This run uses the IHP SG13G2 PDK with a modified .lib file. The gates' delay, capacitance and power values were changed, so the results differ from those of the original IHP SG13G2. The other PDK files (.lef, .gds, wire RC) are unchanged.

File: src/rtl/timer_ctrl_pkg.sv
// Shared types and constants for the period/repeat timer controller.
package timer_ctrl_pkg;

  typedef enum logic [1:0] {
    IDLE = 2'd0,
    ARM  = 2'd1,
    RUN  = 2'd2
  } state_t;

  localparam logic DIR_UP   = 1'b0;
  localparam logic DIR_DOWN = 1'b1;

endpackage

File: src/rtl/timer_ctrl_counter.sv
// Loadable up/down counter shared with the timer controller.
// Load has priority over enable; both act on the next rising edge.
module counter
  import timer_ctrl_pkg::*;
#(
  parameter int counter_size = 32
) (
  input  logic                    clk,
  input  logic                    res_n,
  input  logic                    enable,
  input  logic                    load,
  input  logic                    dir,
  input  logic [counter_size-1:0] cnt_in,
  output logic [counter_size-1:0] cnt_out,
  output logic                    overflow
);

  // Count register with synchronous active-low clear, load over enable
  always_ff @(posedge clk) begin
    if (!res_n) begin
      cnt_out  <= '0;
      overflow <= 1'b0;
    end else if (load) begin
      cnt_out  <= cnt_in;
      overflow <= 1'b0;
    end else if (enable) begin
      if (dir == DIR_UP) begin
        cnt_out  <= cnt_out + 1'b1;
        overflow <= &cnt_out;
      end else begin
        cnt_out  <= cnt_out - 1'b1;
        overflow <= (cnt_out == '0);
      end
    end else begin
      overflow <= 1'b0;
    end
  end

endmodule

File: src/rtl/timer_ctrl.sv
// Period/repeat timer controller: sequences the shared counter through
// load/enable/dir, emitting a tick per period and done after N periods.
module timer_ctrl
  import timer_ctrl_pkg::*;
#(
  parameter int COUNTER_SIZE = 32,
  parameter int REP_W        = 8
) (
  input  logic                    clk,
  input  logic                    res,
  input  logic                    start,
  input  logic                    stop,
  input  logic                    pause,
  input  logic                    dir_cfg,
  input  logic [COUNTER_SIZE-1:0] period,
  input  logic [REP_W-1:0]        repeat_n,
  output logic                    busy,
  output logic                    tick,
  output logic                    done,
  output logic                    err,
  output logic [COUNTER_SIZE-1:0] cnt_val
);

  state_t                  state_q, state_d;
  logic [COUNTER_SIZE-1:0] period_q;
  logic [REP_W-1:0]        rep_q;
  logic                    dir_q;
  logic [REP_W-1:0]        pcount_q;

  logic                    tick_d, done_d, err_d;
  logic                    latch, pcount_inc;
  logic                    cnt_load, cnt_en;
  logic [COUNTER_SIZE-1:0] start_val, term_val;
  logic [REP_W:0]          pcount_next;
  logic                    more;
  logic                    at_term;
  logic                    ovf_unused;

  // Start value and terminal value depend only on the latched direction
  assign start_val   = (dir_q == DIR_DOWN) ? (period_q - 1'b1) : '0;
  assign term_val    = (dir_q == DIR_DOWN) ? '0 : (period_q - 1'b1);
  assign at_term     = (cnt_val == term_val);
  // One bit wider so the +1 never wraps before comparing against N
  assign pcount_next = {1'b0, pcount_q} + {{REP_W{1'b0}}, 1'b1};
  assign more        = (rep_q == '0) || (pcount_next < {1'b0, rep_q});
  assign busy        = (state_q != IDLE);

  // Next-state, counter controls and registered-pulse requests
  always_comb begin
    state_d    = state_q;
    tick_d     = 1'b0;
    done_d     = 1'b0;
    err_d      = 1'b0;
    latch      = 1'b0;
    pcount_inc = 1'b0;
    cnt_load   = 1'b0;
    cnt_en     = 1'b0;
    case (state_q)
      IDLE: begin
        if (!stop && start) begin
          if (period != '0) begin
            latch   = 1'b1;
            state_d = ARM;
          end else begin
            err_d = 1'b1;
          end
        end
      end
      ARM: begin
        if (stop) begin
          state_d = IDLE;
        end else begin
          cnt_load = 1'b1;
          state_d  = RUN;
          err_d    = start;
        end
      end
      RUN: begin
        if (stop) begin
          state_d = IDLE;
        end else begin
          err_d = start;
          if (!pause) begin
            if (at_term) begin
              tick_d = 1'b1;
              if (more) begin
                cnt_load   = 1'b1;
                // With N = 0 the period count stays put, so it never wraps
                pcount_inc = (rep_q != '0);
              end else begin
                done_d  = 1'b1;
                state_d = IDLE;
              end
            end else begin
              cnt_en = 1'b1;
            end
          end
        end
      end
      default: state_d = IDLE;
    endcase
  end

  // FSM state and output pulse registers
  always_ff @(posedge clk) begin
    if (res) begin
      state_q <= IDLE;
      tick    <= 1'b0;
      done    <= 1'b0;
      err     <= 1'b0;
    end else begin
      state_q <= state_d;
      tick    <= tick_d;
      done    <= done_d;
      err     <= err_d;
    end
  end

  // Period counter: cleared on accepted start, advanced on each reload
  always_ff @(posedge clk) begin
    if (res) begin
      pcount_q <= '0;
    end else if (latch) begin
      pcount_q <= '0;
    end else if (pcount_inc) begin
      pcount_q <= pcount_q + 1'b1;
    end
  end

  // Configuration captured on accepted start; ignored while busy
  always_ff @(posedge clk) begin
    if (latch) begin
      period_q <= period;
      rep_q    <= repeat_n;
      dir_q    <= dir_cfg;
    end
  end

  counter #(
    .counter_size(COUNTER_SIZE)
  ) counter_I (
    .clk     (clk),
    .res_n   (~res),
    .enable  (cnt_en),
    .load    (cnt_load),
    .dir     (dir_q),
    .cnt_in  (start_val),
    .cnt_out (cnt_val),
    .overflow(ovf_unused)
  );

endmodule

File: config.mk
export PLATFORM = ihp-sg13g2
export DESIGN_NAME = timer_ctrl
export DESIGN_NICKNAME = d
export VERILOG_FILES = /design/src/rtl/timer_ctrl_pkg.sv /design/src/rtl/timer_ctrl_counter.sv /design/src/rtl/timer_ctrl.sv
export SDC_FILE = /design/constraint.sdc
export NUM_CORES = 1
export LEC_CHECK = 0
export ABC_AREA = 1
export CORE_UTILIZATION = 45
export DETAILED_ROUTE_END_ITERATION = 7
export DONT_BUFFER_PORTS = 1
export GPL_TIMING_DRIVEN = 0
export LIB_FILES = /design/modified/sg13g2_stdcell_typ_1p20V_25C.lib
export PLACE_DENSITY = 0.62
export SYNTH_ARGS = -nofsm -noshare
export SYNTH_HDL_FRONTEND = slang
export SYNTH_SLANG_ARGS = --single-unit
export TNS_END_PERCENT = 1
File: constraint.sdc
create_clock -name clk -period 5.19 [get_ports clk]
set_input_delay 1.557 -clock clk [delete_from_list [all_inputs] [get_ports clk]]
set_output_delay 1.557 -clock clk [all_outputs]
set_load 0.01 [all_outputs]
File: ihp-sg13g2_excerpts/config.mk
# Some lines of ihp-sg13g2/config.mk
# The design's config.mk overrides what is set with ?=.
export DONT_USE_CELLS += \
sg13g2_lgcp_1 \
sg13g2_sighold \
sg13g2_slgcp_1 \
sg13g2_dfrbp_2
export CORE_MARGIN ?= 17.5
export PLACE_DENSITY ?= 0.65
export MIN_ROUTING_LAYER    ?= Metal2
export MAX_ROUTING_LAYER    ?= Metal5
File: ihp-sg13g2_excerpts/tech.lef
# Some lines of ihp-sg13g2/lef/sg13g2_tech.lef
LAYER Metal2
  TYPE ROUTING ;
  DIRECTION VERTICAL ;
  PITCH 0.48 ;
  WIDTH 0.20 ;
END Metal2
LAYER Metal3
  TYPE ROUTING ;
  DIRECTION HORIZONTAL ;
  PITCH 0.42 ;
  WIDTH 0.20 ;
END Metal3
LAYER Metal4
  TYPE ROUTING ;
  DIRECTION VERTICAL ;
  PITCH 0.48 ;
  WIDTH 0.20 ;
END Metal4
LAYER Metal5
  TYPE ROUTING ;
  DIRECTION HORIZONTAL ;
  PITCH 0.42 ;
  WIDTH 0.20 ;
END Metal5
# Some lines of ihp-sg13g2/lef/sg13g2_stdcell.lef
SITE CoreSite
  CLASS CORE ;
  SIZE 0.48 BY 3.78 ;
END CoreSite
File: ihp-sg13g2_excerpts/setRC.tcl
# Some lines of ihp-sg13g2/setRC.tcl
# Resistance in kohm and capacitance in pF, per um of wire. Final timing uses extracted values instead.
set_layer_rc -layer Metal2 -resistance 2.53519E-03 -capacitance 1.69121E-04
set_layer_rc -layer Metal3 -resistance 1.54329E-03 -capacitance 1.82832E-04
set_layer_rc -layer Metal4 -resistance 6.31424E-04 -capacitance 1.66454E-04
set_layer_rc -layer Metal5 -resistance 6.84051E-04 -capacitance 8.57431E-05
set_wire_rc -signal -resistance 2.07259E-03 -capacitance 1.73072E-04
set_wire_rc -clock -resistance 2.48603E-03 -capacitance 1.44812E-04
File: ihp-sg13g2_excerpts/modified/cells.lib
/* Modified .lib (not the original IHP SG13G2 values) */
/* An excerpt, not the whole library; the values are the modified ones that the flow read. It holds,
   for a selection of cell families, the type with the most instances after synthesis of run 1. Some
   cells of the worst setup path after synthesis of run 1 are included. Delay tables are given for
   some arcs of that path, cut to the rows and columns near its slews and loads. Further tables are
   examples, with their first few index points only. Everything else is left out. */
/* /design/modified/sg13g2_stdcell_typ_1p20V_25C.lib (modified) */
library (sg13g2_stdcell_typ_1p20V_25C) {
  delay_model : table_lookup;
  capacitive_load_unit (1,pf);
  leakage_power_unit : "1pW";
  time_unit : "1ns";
  voltage_unit : "1V";
  nom_voltage : 1.2;
  power_lut_template (POWER_7x7ds1) {
    variable_1 : input_transition_time;
    variable_2 : total_output_net_capacitance;
  }
  lu_table_template (TIMING_DELAY_7x7ds1) {
    variable_1 : input_net_transition;
    variable_2 : total_output_net_capacitance;
  }
  power_lut_template (passive_POWER_7x1ds1) {
    variable_1 : input_transition_time;
  }
  cell (sg13g2_a21oi_1) {
    area : 9.072;
    cell_leakage_power : 178.584;
    pin (Y) {
      direction : "output";
      function : "!((A1*A2)+B1)";
      internal_power () {
        related_pin : "B1";
        rise_power (POWER_7x7ds1) {
          index_1 ("0.0186, 0.0966");
          index_2 ("0.001, 0.0234");
          values ( \
            "0.00268983, 0.00322651", \
            "0.00261853, 0.00292801" \
          );
        }
      }
    }
    pin (A1) {
      direction : "input";
      capacitance : 0.00274267;
    }
    pin (A2) {
      direction : "input";
      capacitance : 0.00277504;
    }
    pin (B1) {
      direction : "input";
      capacitance : 0.00261924;
    }
  }
  cell (sg13g2_a21oi_2) {
    area : 14.5152;
    pin (Y) {
      direction : "output";
      function : "!((A1*A2)+B1)";
      timing () {
        related_pin : "A1";
        timing_sense : negative_unate;
        timing_type : combinational;
        cell_fall (TIMING_DELAY_7x7ds1) {
          index_1 ("0.174, 0.3294, 0.6408");
          index_2 ("0.001, 0.0468, 0.078");
          values ( \
            "0.0951851, 0.250737, 0.331425", \
            "0.122659, 0.319623, 0.413645", \
            "0.160956, 0.422272, 0.540971" \
          );
        }
      }
    }
    pin (A1) {
      direction : "input";
      capacitance : 0.00528987;
    }
    pin (A2) {
      direction : "input";
      capacitance : 0.00553305;
    }
    pin (B1) {
      direction : "input";
      capacitance : 0.0051325;
    }
  }
  cell (sg13g2_and3_1) {
    area : 12.7008;
    cell_leakage_power : 353.455;
    pin (X) {
      direction : "output";
      function : "(A*B*C)";
      timing () {
        related_pin : "A";
        timing_sense : positive_unate;
        timing_type : combinational;
        cell_rise (TIMING_DELAY_7x7ds1) {
          index_1 ("0.0186, 0.0966, 0.174");
          index_2 ("0.001, 0.0234");
          values ( \
            "0.154629, 0.284674", \
            "0.209324, 0.340247", \
            "0.24914, 0.382703" \
          );
        }
      }
    }
    pin (A) {
      direction : "input";
      capacitance : 0.00230751;
    }
    pin (B) {
      direction : "input";
      capacitance : 0.00228811;
    }
    pin (C) {
      direction : "input";
      capacitance : 0.00229546;
    }
  }
  cell (sg13g2_buf_1) {
    area : 7.2576;
    cell_leakage_power : 253.729;
    pin (X) {
      direction : "output";
      function : "A";
    }
    pin (A) {
      direction : "input";
      capacitance : 0.00215022;
    }
  }
  cell (sg13g2_buf_16) {
    area : 45.36;
    pin (X) {
      direction : "output";
      function : "A";
      timing () {
        related_pin : "A";
        timing_sense : positive_unate;
        timing_type : combinational;
        cell_fall (TIMING_DELAY_7x7ds1) {
          index_1 ("0.0966, 0.174");
          index_2 ("0.001, 0.3744");
          values ( \
            "0.174273, 0.292125", \
            "0.217058, 0.338463" \
          );
        }
      }
    }
    pin (A) {
      direction : "input";
      capacitance : 0.0161974;
    }
  }
  cell (sg13g2_dfrbpq_1) {
    area : 48.9888;
    cell_leakage_power : 975.086;
    pin (Q) {
      direction : "output";
      function : "IQ";
      timing () {
        related_pin : "CLK";
        timing_sense : non_unate;
        timing_type : rising_edge;
        cell_fall (TIMING_DELAY_7x7ds1) {
          index_1 ("0.0186, 0.0966, 0.174");
          index_2 ("0.001, 0.0234, 0.039");
          values ( \
            "0.245313, 0.332498, 0.387532", \
            "0.305111, 0.392496, 0.447749", \
            "0.345311, 0.43265, 0.487842" \
          );
        }
      }
    }
    pin (CLK) {
      direction : "input";
      capacitance : 0.0026312;
      internal_power () {
        rise_power (passive_POWER_7x1ds1) {
          index_1 ("0.0186, 0.0966, 0.174");
          values ( \
            "0.0135876, 0.0131124, 0.0131449" \
          );
        }
      }
    }
    pin (D) {
      direction : "input";
      capacitance : 0.00134864;
    }
    pin (RESET_B) {
      direction : "input";
      capacitance : 0.00483233;
    }
    ff (IQ,IQN) {
      clear : "RESET_B'";
      clocked_on : "CLK";
      next_state : "D";
    }
  }
  cell (sg13g2_inv_1) {
    area : 5.4432;
    cell_leakage_power : 113.406;
    pin (Y) {
      direction : "output";
      function : "!(A)";
      timing () {
        related_pin : "A";
        timing_sense : negative_unate;
        timing_type : combinational;
        cell_rise (TIMING_DELAY_7x7ds1) {
          index_1 ("0.0186, 0.0966, 0.174");
          index_2 ("0.001, 0.0234");
          values ( \
            "0.031464, 0.129892", \
            "0.0609451, 0.19489", \
            "0.0756727, 0.246376" \
          );
        }
      }
    }
    pin (A) {
      direction : "input";
      capacitance : 0.0026954;
    }
  }
  cell (sg13g2_mux2_1) {
    area : 18.144;
    cell_leakage_power : 682.359;
    pin (X) {
      direction : "output";
      function : "(!S*A0)+(S*A1)";
      timing () {
        related_pin : "A0";
        timing_sense : positive_unate;
        timing_type : combinational;
        cell_rise (TIMING_DELAY_7x7ds1) {
          index_1 ("0.0186, 0.0966, 0.174");
          index_2 ("0.001, 0.0234, 0.039");
          values ( \
            "0.080873, 0.153164, 0.198604", \
            "0.117227, 0.189858, 0.235397", \
            "0.141965, 0.215511, 0.261196" \
          );
        }
      }
    }
    pin (A0) {
      direction : "input";
      capacitance : 0.00269713;
    }
    pin (A1) {
      direction : "input";
      capacitance : 0.00279807;
    }
    pin (S) {
      direction : "input";
      capacitance : 0.0048988;
    }
  }
  cell (sg13g2_nand2_1) {
    area : 7.2576;
    cell_leakage_power : 109.682;
    pin (Y) {
      direction : "output";
      function : "!(A*B)";
    }
    pin (A) {
      direction : "input";
      capacitance : 0.00317452;
    }
    pin (B) {
      direction : "input";
      capacitance : 0.00327593;
    }
  }
  cell (sg13g2_nand2_2) {
    area : 10.8864;
    pin (Y) {
      direction : "output";
      function : "!(A*B)";
      timing () {
        related_pin : "A";
        timing_sense : negative_unate;
        timing_type : combinational;
        cell_fall (TIMING_DELAY_7x7ds1) {
          index_1 ("0.174, 0.3294, 0.6408");
          index_2 ("0.001, 0.0468");
          values ( \
            "0.0798064, 0.271713", \
            "0.100763, 0.34639", \
            "0.13113, 0.457685" \
          );
        }
      }
    }
    pin (A) {
      direction : "input";
      capacitance : 0.00615078;
    }
    pin (B) {
      direction : "input";
      capacitance : 0.00628444;
    }
  }
  cell (sg13g2_nor2_1) {
    area : 7.2576;
    cell_leakage_power : 121.068;
    pin (Y) {
      direction : "output";
      function : "!(A+B)";
      internal_power () {
        related_pin : "B";
        rise_power (POWER_7x7ds1) {
          index_1 ("0.0186, 0.0966, 0.174");
          index_2 ("0.001, 0.0234");
          values ( \
            "0.00197527, 0.00234472", \
            "0.0019015, 0.00212074", \
            "0.00203776, 0.00210118" \
          );
        }
      }
    }
    pin (A) {
      direction : "input";
      capacitance : 0.0035576;
    }
    pin (B) {
      direction : "input";
      capacitance : 0.0034153;
    }
  }
  cell (sg13g2_nor3_2) {
    area : 16.3296;
    pin (Y) {
      direction : "output";
      function : "!(A+B+C)";
      timing () {
        related_pin : "A";
        timing_sense : negative_unate;
        timing_type : combinational;
        cell_rise (TIMING_DELAY_7x7ds1) {
          index_1 ("0.0186, 0.0966");
          index_2 ("0.001, 0.0468");
          values ( \
            "0.0761042, 0.299219", \
            "0.103431, 0.329039" \
          );
        }
      }
    }
    pin (A) {
      direction : "input";
      capacitance : 0.00673884;
    }
    pin (B) {
      direction : "input";
      capacitance : 0.00672961;
    }
    pin (C) {
      direction : "input";
      capacitance : 0.00651906;
    }
  }
  cell (sg13g2_o21ai_1) {
    area : 9.072;
    cell_leakage_power : 227.952;
    pin (Y) {
      direction : "output";
      function : "!((A1+A2)*B1)";
      timing () {
        related_pin : "A1";
        timing_sense : negative_unate;
        timing_type : combinational;
        cell_rise (TIMING_DELAY_7x7ds1) {
          index_1 ("0.0186, 0.0966, 0.174");
          index_2 ("0.001, 0.0234, 0.039");
          values ( \
            "0.106946, 0.357803, 0.529574", \
            "0.152557, 0.409651, 0.581875", \
            "0.182214, 0.454024, 0.626878" \
          );
        }
      }
    }
    pin (A1) {
      direction : "input";
      capacitance : 0.00279839;
    }
    pin (A2) {
      direction : "input";
      capacitance : 0.0027727;
    }
    pin (B1) {
      direction : "input";
      capacitance : 0.00266399;
    }
  }
  cell (sg13g2_or4_1) {
    area : 14.5152;
    cell_leakage_power : 250.7;
    pin (X) {
      direction : "output";
      function : "(A+B+C+D)";
      timing () {
        related_pin : "A";
        timing_sense : positive_unate;
        timing_type : combinational;
        cell_rise (TIMING_DELAY_7x7ds1) {
          index_1 ("0.0186, 0.0966, 0.174");
          index_2 ("0.001, 0.0234, 0.039");
          values ( \
            "0.090517, 0.183836, 0.243044", \
            "0.148244, 0.241358, 0.300586", \
            "0.188135, 0.282903, 0.341916" \
          );
        }
      }
    }
    pin (A) {
      direction : "input";
      capacitance : 0.00305366;
    }
    pin (B) {
      direction : "input";
      capacitance : 0.00294664;
    }
    pin (C) {
      direction : "input";
      capacitance : 0.00290798;
    }
    pin (D) {
      direction : "input";
      capacitance : 0.0028111;
    }
  }
  cell (sg13g2_tiehi) {
    area : 7.2576;
    cell_leakage_power : 81.2925;
    pin (L_HI) {
      direction : "output";
      function : "1";
    }
  }
  cell (sg13g2_xnor2_1) {
    area : 14.5152;
    cell_leakage_power : 440.173;
    pin (Y) {
      direction : "output";
      function : "!(A^B)";
      timing () {
        related_pin : "A";
        timing_sense : non_unate;
        timing_type : combinational;
        cell_rise (TIMING_DELAY_7x7ds1) {
          index_1 ("0.0186, 0.0966");
          index_2 ("0.001, 0.0234");
          values ( \
            "0.0794183, 0.272166", \
            "0.119629, 0.319131" \
          );
        }
      }
    }
    pin (A) {
      direction : "input";
      capacitance : 0.00494718;
    }
    pin (B) {
      direction : "input";
      capacitance : 0.00447771;
    }
  }
}
(results with the modified .lib)
======== Use of the excerpt's cells after synthesis of run 1 ========
cells by type
  cell type         number  area of all instances (um^2)
  nor2_1            291     2,112.0
  inv_1             122     664.1
  a21oi_1           103     934.4
  nand2_1           89      645.9
  dfrbpq_1          86      4,213.0
  nor3_2            42      685.8
  xnor2_1           34      493.5
  buf_1             19      137.9
  mux2_1            14      254.0
  o21ai_1           10      90.7
  buf_16            4       181.4
  nand2_2           3       32.7
  or4_1             2       29.0
  a21oi_2           1       14.5
  and3_1            1       12.7
  tiehi             1       7.3
  other types (16)  200     2,153.7
  all cells         1,022   12,662.7

======== Cell delays on the worst setup path before layout of run 1 ========
Ideal clock, no wire load.
launch
  path kind ............................... register to register
  clock arrival at the launching flip-flop .. 0.0000 ns
arcs
  cell type      arc     edges       input transition (ns)  load capacitance (pF)  cell delay (ns)
  dfrbpq_1       CLK->Q  rise->fall  0.0000                 0.0194                 0.3026
  nor2_2         B->Y    fall->rise  0.1069                 0.0175                 0.1251
  nand3_1        A->Y    rise->fall  0.1096                 0.0134                 0.2057
  nor3_2         C->Y    fall->rise  0.1876                 0.0077                 0.1304
  nand3_1        A->Y    rise->fall  0.1182                 0.0134                 0.2096
  nor3_2         C->Y    fall->rise  0.1894                 0.0104                 0.1458
  nand3_1        A->Y    rise->fall  0.1353                 0.0167                 0.2481
  nor3_2         C->Y    fall->rise  0.2253                 0.0136                 0.1713
  nand3_1        A->Y    rise->fall  0.1604                 0.0134                 0.2286
  nor3_2         C->Y    fall->rise  0.1982                 0.0067                 0.1267
  nand3_1        A->Y    rise->fall  0.1136                 0.0123                 0.1974
  nor3_2         C->Y    fall->rise  0.1775                 0.0067                 0.1231
  (+4 left out)  -       -           -                      -                      -
  nand2_2        A->Y    rise->fall  0.2191                 0.0097                 0.1254
  nor2_2         B->Y    fall->rise  0.0957                 0.0067                 0.0787
  nor2_2         B->Y    rise->fall  0.0645                 0.0130                 0.0571
  nor3_2         C->Y    fall->rise  0.0526                 0.0067                 0.0901
  nor2_2         A->Y    rise->fall  0.0967                 0.0104                 0.0730
  nor3_2         A->Y    fall->rise  0.0461                 0.0206                 0.1816
  a21oi_2        A1->Y   rise->fall  0.1921                 0.0159                 0.1506
  buf_16         A->X    fall->fall  0.1091                 0.0843                 0.2076
  buf_8          A->X    fall->fall  0.0599                 0.0377                 0.1666
  nor3_2         C->Y    fall->rise  0.0537                 0.0035                 0.0744
  nor2_1         B->Y    rise->fall  0.1084                 0.0036                 0.0591
  nor2_1         A->Y    fall->rise  0.0390                 0.0013                 0.0547
end of the path
  arrival time ............................ 4.4517 ns
  data required time ...................... 4.9945 ns
  path slack .............................. 0.5428 ns

(results with the modified .lib)
==> out/metrics.cfg, run 1 <==
[finish]
area_growth_pct=22.9
nets=1248
multi_input_area_mm2=0.00739
final_cell_area_mm2=0.0156
drive_gt1_share_pct=15.6
fill_cells=1613
final-seq-area_mm2=0.00422
n_antenna_cell=0

[detailed_routing]
finalWirelength_um=29300
drt_iter0_markers=377
firstDrtPassIters=5
antenna_left=0
wl_metal3_um=13500
wl_metal4_um=854
metal2_length_um=14900
vias=6706
vias_per_cell=5.54
wl_per_cell_um=24.2
drc=0

[place]
dp_hpwl_um=23200
placed_area_mm2=0.0136
gp_congestion=0.537
io_buffers=0
pre_cts_slack_ns=-2.01

[floorplanning]
rows=44
n_tap_cell=0
core_mm2=0.0278
die_w_um=203
dieArea_mm2=0.0411
fp.dieH_um=203
pin_count=82
initial_core_util_pct=45.6

[yosys]
yosys.area.top_type=dfrbpq_1
ys_seq_elements=86
synth_area_leaders=dfrbpq_1, nor2_1, a21oi_1
netlist.area_leader.share_pct=33.3
syn_inst=1022
yosys_warnings=1
synth_cell_types=32
yosysSeqAreaShare_pct=33.3
synth_area_per_cell_um2=12.4
yosysMostFrequentCell=nor2_1
synth_area_mm2=0.0127
synthTopCellsByCount=nor2_1, inv_1, a21oi_1
ys.flop_type=dfrbpq_1

[clock_network]
path_clk_slew_ns=0.06
numClockSinks=86
cts-root-buf=buf_8
cts_made_buffers=17
cts_tree=built
h-tree-depth=4
cts_buffer_depth=2
clk_latency_ns=0.56

[sta]
setup_viol=0
period_minus_slack_ns=5.10
worst_pin_slew_ns=0.566
rsz0062_at_grt=yes
setup_ws_ns=0.0931
relSlewSlack_pct=77.4
drv_fanout=1
fin_skew_ns=0.00858
worst_hold_slack_ns=0.472
tns_ns=0
finalCritPeriodShare_pct=98.2
max_freq_mhz=196
hold_viol=0
finalMaxSlewViolations=0

[global_route]
track_usage_pct=9.44
grt_first_pass_wirelength_um=44300
grt_max_degree=17
grt_pass1_vias=6639
grt-ovfl-total=0
antenna_found_initial=0

[critical_path]
reg2reg_to=counter_I.cnt_out[8]
path_max_fanout=8
crit_slowest_cell=dfrbpq_1
start_kind=flop
reg2reg_depth=31
critPathMaxStageDelay_ns=0.36
worstPathArrival_ns=5.48
critPathKind=reg2reg
endpoint_kind=flop
required_ns=5.57
cpMostUsedCell=buf_8
reg2reg_slack_ns=0.09
crit-reg2reg-launch=dir_q

[hold_path]
whs_endpoint=period_q[3]
hp-class=reg2reg
hold_path.startpoint=period_q[3]
hold_depth=2

[status]
outcome=finished with violations
violations=fanout limit

[pwr]
peakVddDrop_mv=5.91
p_leak_nw=1300
p_comb_share_pct=22.0
powerDensity_mw_per_mm2=167
swShare_pct=23.0
internal-power_mw=2.00
pwr-share-clk_pct=30.0
switching_power_mw=0.598
p_seq_share_pct=48.0

[flow_run]
drv_cap=0

## worst max path at each step
stage	cells past startpoint	startpoint	endpoint
final	31	dir_q	counter_I.cnt_out[8]
after global routing	30	period_q[1]	counter_I.cnt_out[8]
after CTS	28	period_q[0]	counter_I.cnt_out[11]
after detailed placement	31	dir_q	counter_I.cnt_out[31]
after global placement	27	dir_q	counter_I.cnt_out[6]
after floorplan	27	period_q[0]	counter_I.cnt_out[0]
## through the flow
| stage | total power [mW] | util, % | std cells |
|---|---|---|---|
| after floorplan | 1.64 | - | 1107 |
| after global placement | 1.75 | 47.8 | 1107 |
| after detailed placement | 1.77 | 48.8 | 1145 |
| after CTS | 2.57 | 53.3 | 1195 |
| after global routing | 2.71 | 56.0 | 1210 |
| final | 2.60 | 56.0 | 1210 |
## layer usage
layer   part of all wire (%)  track usage [%]  up-vias
Metal1                     -                -     3618
Metal2                    51             22.6     2936
Metal5                     0                0        -
Metal3                    46             15.8      152
Metal4                   2.9                0        0
## layout make-up
type	count	share of cell area (%)
clock buffers	17	4.81
repair buffers	78	7.51
flip-flops and latches	86	27.1
multi-input cells	772	47.5
plain buffers	38	4.32
tie cells	86	4.01
clock inverters	10	0.350
inverters	123	4.44
## flip-flops by register name, summed over array words and instances (netlist names), 2 cells and up
signal / count
counter_I.cnt_out: 32
period_q: 32
pcount_q: 8
rep_q: 8
state_q: 2
## critical path, delay by kind of cell, from the launching register on
family	cells	cell delay [ns]
AOI/OAI and AO/OA	3	0.26
buffers and inverters	8	1.41
DFF	1	0.36
and+or+nand+nor	20	2.89
## cell families after synthesis
kind of cell,synth area share (%)
AOI/OAI and AO/OA,8.75
xor gates and xnor gates,5.62
buffers and inverters,10.5
DFF,33.3
muxes,2.01
other,0.0573
and+or+nand+nor,39.7
## cells in the final DEF, fill, tap and decap left out, drive strengths merged
cell type and n:
nand3b 1, tiehi 86, and2 1, dfrbpq 86, nor2b 32, nand3 46, a22oi 1, nand2 92
nor3 88, nor2 296, xnor2 34, o21ai 10, or4 2, nand4 5, inv 133, a21oi 104
xor2 15, buf 133, nor4 13, mux2 14, and3 1, a221oi 4, nand2b 13
## repair_timing
item / in CTS / in global routing
gates cloned: 0 / 0
hold buffers: 0 / 0
pin swaps: 26 / 88
setup buffers: 25 / 15
gates resized for setup: 63 / 90
endpoints found under the setup margin: 43 / 42
## power groups by stage
| stage | logic (mW) | clock network (mW) | registers (mW) |
|---|---|---|---|
| after global routing | 0.631 | 0.821 | 1.26 |
| after global placement | 0.483 | 0 | 1.27 |
| after floorplan | 0.389 | 0 | 1.25 |
| final | 0.571 | 0.779 | 1.25 |
| after detailed placement | 0.499 | 0 | 1.27 |
| after CTS | 0.526 | 0.794 | 1.25 |
(Power assumes the default switching activity.)
==> inputs of run 2 (changes only) <==
--- a/config.mk
+++ b/config.mk
@@ -11,7 +11,7 @@
 export DONT_BUFFER_PORTS = 1
 export GPL_TIMING_DRIVEN = 0
 export LIB_FILES = /design/modified/sg13g2_stdcell_typ_1p20V_25C.lib
-export PLACE_DENSITY = 0.62
+export PLACE_DENSITY = 0.57
 export SYNTH_ARGS = -nofsm -noshare
 export SYNTH_HDL_FRONTEND = slang
 export SYNTH_SLANG_ARGS = --single-unit
(results with the modified .lib)
==> run 2 against run 1 <==
Against the previous run: largest cell class unchanged; register-to-register slack better by 0.05 ns; critical path type unchanged; clock-buffer cell count stayed put; wire length rose by 3.2%; sequential power about the same; worst setup slack improved by 0.048 ns; the flow still finishes with violations (fanout limit); die area unchanged; sequential share of layout area grew 0.76 points; power is 0.62% lower.
==> out/metrics.cfg, run 2 (synthesis gave the netlist of run 1 again) <==
[pwr]
switching_power_mw=0.594
internal-power_mw=1.99
pwr-share-clk_pct=30.3
p_comb_share_pct=21.3
peakVddDrop_mv=1.86
powerDensity_mw_per_mm2=170
swShare_pct=23.0
p_leak_nw=1310
p_seq_share_pct=48.4

[floorplanning]
n_tap_cell=0
rows=44
initial_core_util_pct=45.6
die_w_um=203
pin_count=82
dieArea_mm2=0.0411
fp.dieH_um=203
core_mm2=0.0278

[global_route]
antenna_found_initial=0
grt_pass1_vias=6818
grt-ovfl-total=0
grt_max_degree=17
track_usage_pct=9.96
grt_first_pass_wirelength_um=46300

[detailed_routing]
drt_iter0_markers=326
firstDrtPassIters=5
drc=0
wl_per_cell_um=25.0
finalWirelength_um=30200
antenna_left=0
vias_per_cell=5.66
vias=6830

[clock_network]
path_clk_slew_ns=0.06
cts-root-buf=buf_8
numClockSinks=86
h-tree-depth=4
cts_buffer_depth=2
clk_latency_ns=0.56
cts_tree=built
cts_made_buffers=17

[finish]
reg_top3=counter_I.cnt_out: 32 flops, period_q: 32 flops
multi_input_area_mm2=0.00720
final_util_pct=54.5
final_common_cell=nor2_1
fill_cells=1676
nets=1244
fin_cells=1206
final_cell_mix=nor2_1, inv_1, a21oi_1
area_growth_pct=19.6
final-seq-area_mm2=0.00422
n_antenna_cell=0
final_cell_area_mm2=0.0152
drive_gt1_share_pct=12.4

[critical_path]
required_ns=5.57
crit_slowest_cell=dfrbpq_2
path_max_fanout=8
reg2reg_to=counter_I.cnt_out[17]
endpoint_kind=flop
start_kind=flop
worstPathArrival_ns=5.43
reg2reg_slack_ns=0.14
cpMostUsedCell=buf_8
critPathMaxStageDelay_ns=0.34
reg2reg_depth=31
critPathKind=reg2reg
crit-reg2reg-launch=dir_q

[hold_path]
hold_path.startpoint=pcount_q[7]
hp-class=reg2reg
whs_endpoint=pcount_q[7]
hold_depth=2

[sta]
hold_viol=0
fin_skew_ns=0.00610
relSlewSlack_pct=76.6
setup_ws_ns=0.141
period_minus_slack_ns=5.05
setup_viol=0
finalCritPeriodShare_pct=97.3
drv_fanout=1
tns_ns=0
finalMaxSlewViolations=0
worst_pin_slew_ns=0.586
max_freq_mhz=198
rsz0062_at_grt=yes

[status]
outcome=finished with violations
violations=fanout limit

[flow_run]
drv_cap=0

[place]
pre_cts_slack_ns=-2.35
dp_hpwl_um=24600
placed_area_mm2=0.0136
place_inst=1145
io_buffers=0
gp_congestion=0.546

==> run 2: cell type report <==
| cell class | instances | share of cell area, % |
|---|---|---|
| clock inverters | 10 | 0.359 |
| repair buffers | 74 | 6.47 |
| flip-flops and latches | 86 | 27.8 |
| clock buffers | 17 | 4.95 |
| multi-input cells | 772 | 47.6 |
| tie cells | 86 | 4.12 |
| plain buffers | 38 | 4.14 |
| inverters | 123 | 4.56 |
==> run 2: stage by stage <==
step	total power, mW	hold WS [ns]
after floorplan	1.64	0.442
after global placement	1.76	0.465
after detailed placement	1.78	0.460
after CTS	2.58	0.486
after global routing	2.69	0.528
final	2.58	0.487
==> run 2: per-layer routing <==
metal   wire, um  track usage, %  up-vias
Metal1         -               -     3618
Metal3     13900            16.4      140
Metal4       885           0.248        0
Metal5         0               0        -
Metal2     15400            24.1     3072
==> run 2: worst max-delay path, delay by kind of cell (launching register included) <==
kind                   cells  cell delay (ns)
buffers and inverters      8             1.40
DFF                        1             0.34
AOI/OAI and AO/OA          3             0.26
and+or+nand+nor           20             2.86
==> run 2: power by group through the flow <==
stage	Clock, mW	Combinational [mW]	Sequential, mW
floorplan	0	0.389	1.25
global placement	0	0.490	1.27
detailed placement	0	0.507	1.27
CTS	0.795	0.537	1.25
global route	0.828	0.611	1.26
finish	0.782	0.551	1.25
==> run 2: how the worst max path moves through the flow <==
stage	from	end	slack, ns	cells past startpoint
finish	dir_q	counter_I.cnt_out[17]	0.14	31
global route	period_q[0]	counter_I.cnt_out[4]	-0.35	31
CTS	period_q[1]	counter_I.cnt_out[23]	-0.06	28
detailed placement	dir_q	counter_I.cnt_out[13]	-2.35	31
global placement	dir_q	counter_I.cnt_out[2]	-0.75	27
floorplan	period_q[0]	counter_I.cnt_out[0]	0.54	27
==> run 2: repair_timing <==
item,4_1_cts,5_1_grt
hold buffers,0,0
pin swaps,22,29
setup buffers,30,6
gates resized for setup,80,28
setup endpoints to repair,43,42
==> inputs of run 3 (changes only) <==
--- a/config.mk
+++ b/config.mk
@@ -6,12 +6,14 @@
 export NUM_CORES = 1
 export LEC_CHECK = 0
 export ABC_AREA = 1
+export CELL_PAD_IN_SITES_DETAIL_PLACEMENT = 0
+export CELL_PAD_IN_SITES_GLOBAL_PLACEMENT = 1
 export CORE_UTILIZATION = 45
 export DETAILED_ROUTE_END_ITERATION = 7
 export DONT_BUFFER_PORTS = 1
 export GPL_TIMING_DRIVEN = 0
 export LIB_FILES = /design/modified/sg13g2_stdcell_typ_1p20V_25C.lib
-export PLACE_DENSITY = 0.57
+export PLACE_DENSITY = 0.72
 export SYNTH_ARGS = -nofsm -noshare
 export SYNTH_HDL_FRONTEND = slang
 export SYNTH_SLANG_ARGS = --single-unit
(results with the modified .lib)
==> run 3 against run 2 <==
Against the previous run: the flow finishes with violations (fanout limit, setup timing); utilization up 1.6 points; highest routed layer is now Metal5; critical path type unchanged; maximum frequency down 5.3%; clock-buffer cell count unchanged; combinational power up 2%; worst setup slack worse by 0.28 ns; non-clock buffer count up 16; global-route usage up 0.39 points; first-iteration DRC count up 5.8%; largest cell class unchanged; worst hold slack better by 0.0014 ns; register-to-register slack worse by 0.28 ns; critical path depth up 1; sequential cell count unchanged.
==> out/metrics.cfg, run 3 (synthesis gave the netlist of run 1 again) <==
[status]
outcome=finished with violations
violations=fanout limit, setup timing

[detailed_routing]
drt_iter0_markers=345
metal2_length_um=17000
finalWirelength_um=31600
drc=0
wl_per_cell_um=25.8
vias_per_cell=5.65
wl_metal4_um=850
antenna_left=0
wl_metal3_um=13700
firstDrtPassIters=4
vias=6909

[clock_network]
h-tree-depth=4
cts_buffer_depth=2
numClockSinks=86
cts_tree=built
cts_made_buffers=17
cts-root-buf=buf_8
clk_latency_ns=0.56
path_clk_slew_ns=0.06
ctsHoldBuffers=0

[sta]
fin_skew_ns=0.00461
finalMaxSlewViolations=0
setup_ws_ns=-0.141
max_freq_mhz=188
hold_viol=0
rsz0062_at_grt=yes
worst_pin_slew_ns=0.567
relSlewSlack_pct=77.4
setup_viol=36
finalCritPeriodShare_pct=103
period_minus_slack_ns=5.33
drv_fanout=1

[global_route]
grt-ovfl-total=0
antenna_found_initial=0
grt_max_degree=17
grt_pass1_vias=6922
grt_first_pass_wirelength_um=48000
track_usage_pct=10.4

[finish]
fin_cells=1222
fill_cells=1651
final_common_cell=nor2_1
reg_top3=counter_I.cnt_out: 32 flops, period_q: 32 flops
final_cell_mix=nor2_1, inv_1, a21oi_1
area_growth_pct=23.2
nets=1260
drive_gt1_share_pct=13.2
n_antenna_cell=0

[critical_path]
crit_slowest_cell=dfrbpq_2
critPathMaxStageDelay_ns=0.32
start_kind=flop
required_ns=5.57
cp_top_family=simple AND/OR/NAND/NOR gates
critPathKind=reg2reg
critPathBufInv=7
endpoint_kind=flop
path_max_fanout=8
worstPathArrival_ns=5.71

[pwr]
peakVddDrop_mv=5.76
finalPower_mw=2.60
powerDensity_mw_per_mm2=167
p_leak_nw=1290

[place]
gp_congestion=0.490
io_buffers=0
place_inst=1145
dp_hpwl_um=25000

[floorplanning]
n_tap_cell=0
die_w_um=203
dieArea_mm2=0.0411
pin_count=82
initial_core_util_pct=45.6
rows=44
core_mm2=0.0278
fp.dieH_um=203

[hold_path]
hp-class=reg2reg

[flow_run]
drv_cap=0

run 3: cell count changes in the layout (fill, tap and decap cells not counted), sizes merged:
cell | previous run | this run
buf | 129 | 145
run 3: metrics by stage:
step / cell area (um2) / util (%) / setup slack [ns] / hold slack [ns] / setup TNS (ns)
2_1_floorplan: 13300 / - / 0.543 / 0.442 / 0
3_3_place_gp: 13300 / 47.8 / -0.820 / 0.470 / -31.12
3_5_place_dp: 13600 / 48.8 / -2.30 / 0.470 / -81.67
4_1_cts: 15300 / 55.1 / -0.163 / 0.498 / -5.00
5_1_grt: 15600 / 56.1 / -0.567 / 0.516 / -20.34
6_report: 15600 / 56.1 / -0.141 / 0.488 / -3.48
run 3: layout make-up:
type	instances	area (um2)	area share, %
Clock buffer	17	749	4.81
Multi-Input combinational cell	772	7250	46.5
Buffer	39	719	4.61
Timing Repair Buffer	89	1280	8.23
Clock inverter	10	54.4	0.349
Tie cell	86	624	4.00
Inverter	123	693	4.44
Sequential cell	86	4220	27.1
run 3: power breakdown:
group          switching [mW]  total (mW)  internal, mW
Combinational           0.332       0.563         0.230
Clock                   0.228       0.790         0.561
Sequential             0.0478        1.25          1.20
run 3: metal layers:
metal / GRT usage (%) / part of all wire, %
Metal5: 0 / 0.0063
Metal4: 0.151 / 2.7
Metal3: 16.1 / 44
Metal2: 26.3 / 54
run 3: final timing paths:
path,startpoint,endpoint,slack (ns),depth (start not counted)
worst max-delay path,period_q[0],counter_I.cnt_out[4],-0.14,32
worst min-delay path,pcount_q[3],pcount_q[3],0.49,2
worst max register to register,period_q[0],counter_I.cnt_out[4],-0.14,32
worst min register to register,pcount_q[3],pcount_q[3],0.49,2
run 3: repair_timing:
action                     CTS  global route
resized for setup          101            27
setup endpoints to repair   43            43
setup buffers               37            14
pin swaps                   63            31
run 3: worst reg2reg max path: cells and delay by family (launching register included):
family / cells / stage delay [ns]
buf+inv: 7 / 1.21
compound gates: 3 / 0.27
xor+xnor: 1 / 0.31
simple gates: 21 / 3.04
flops: 1 / 0.32
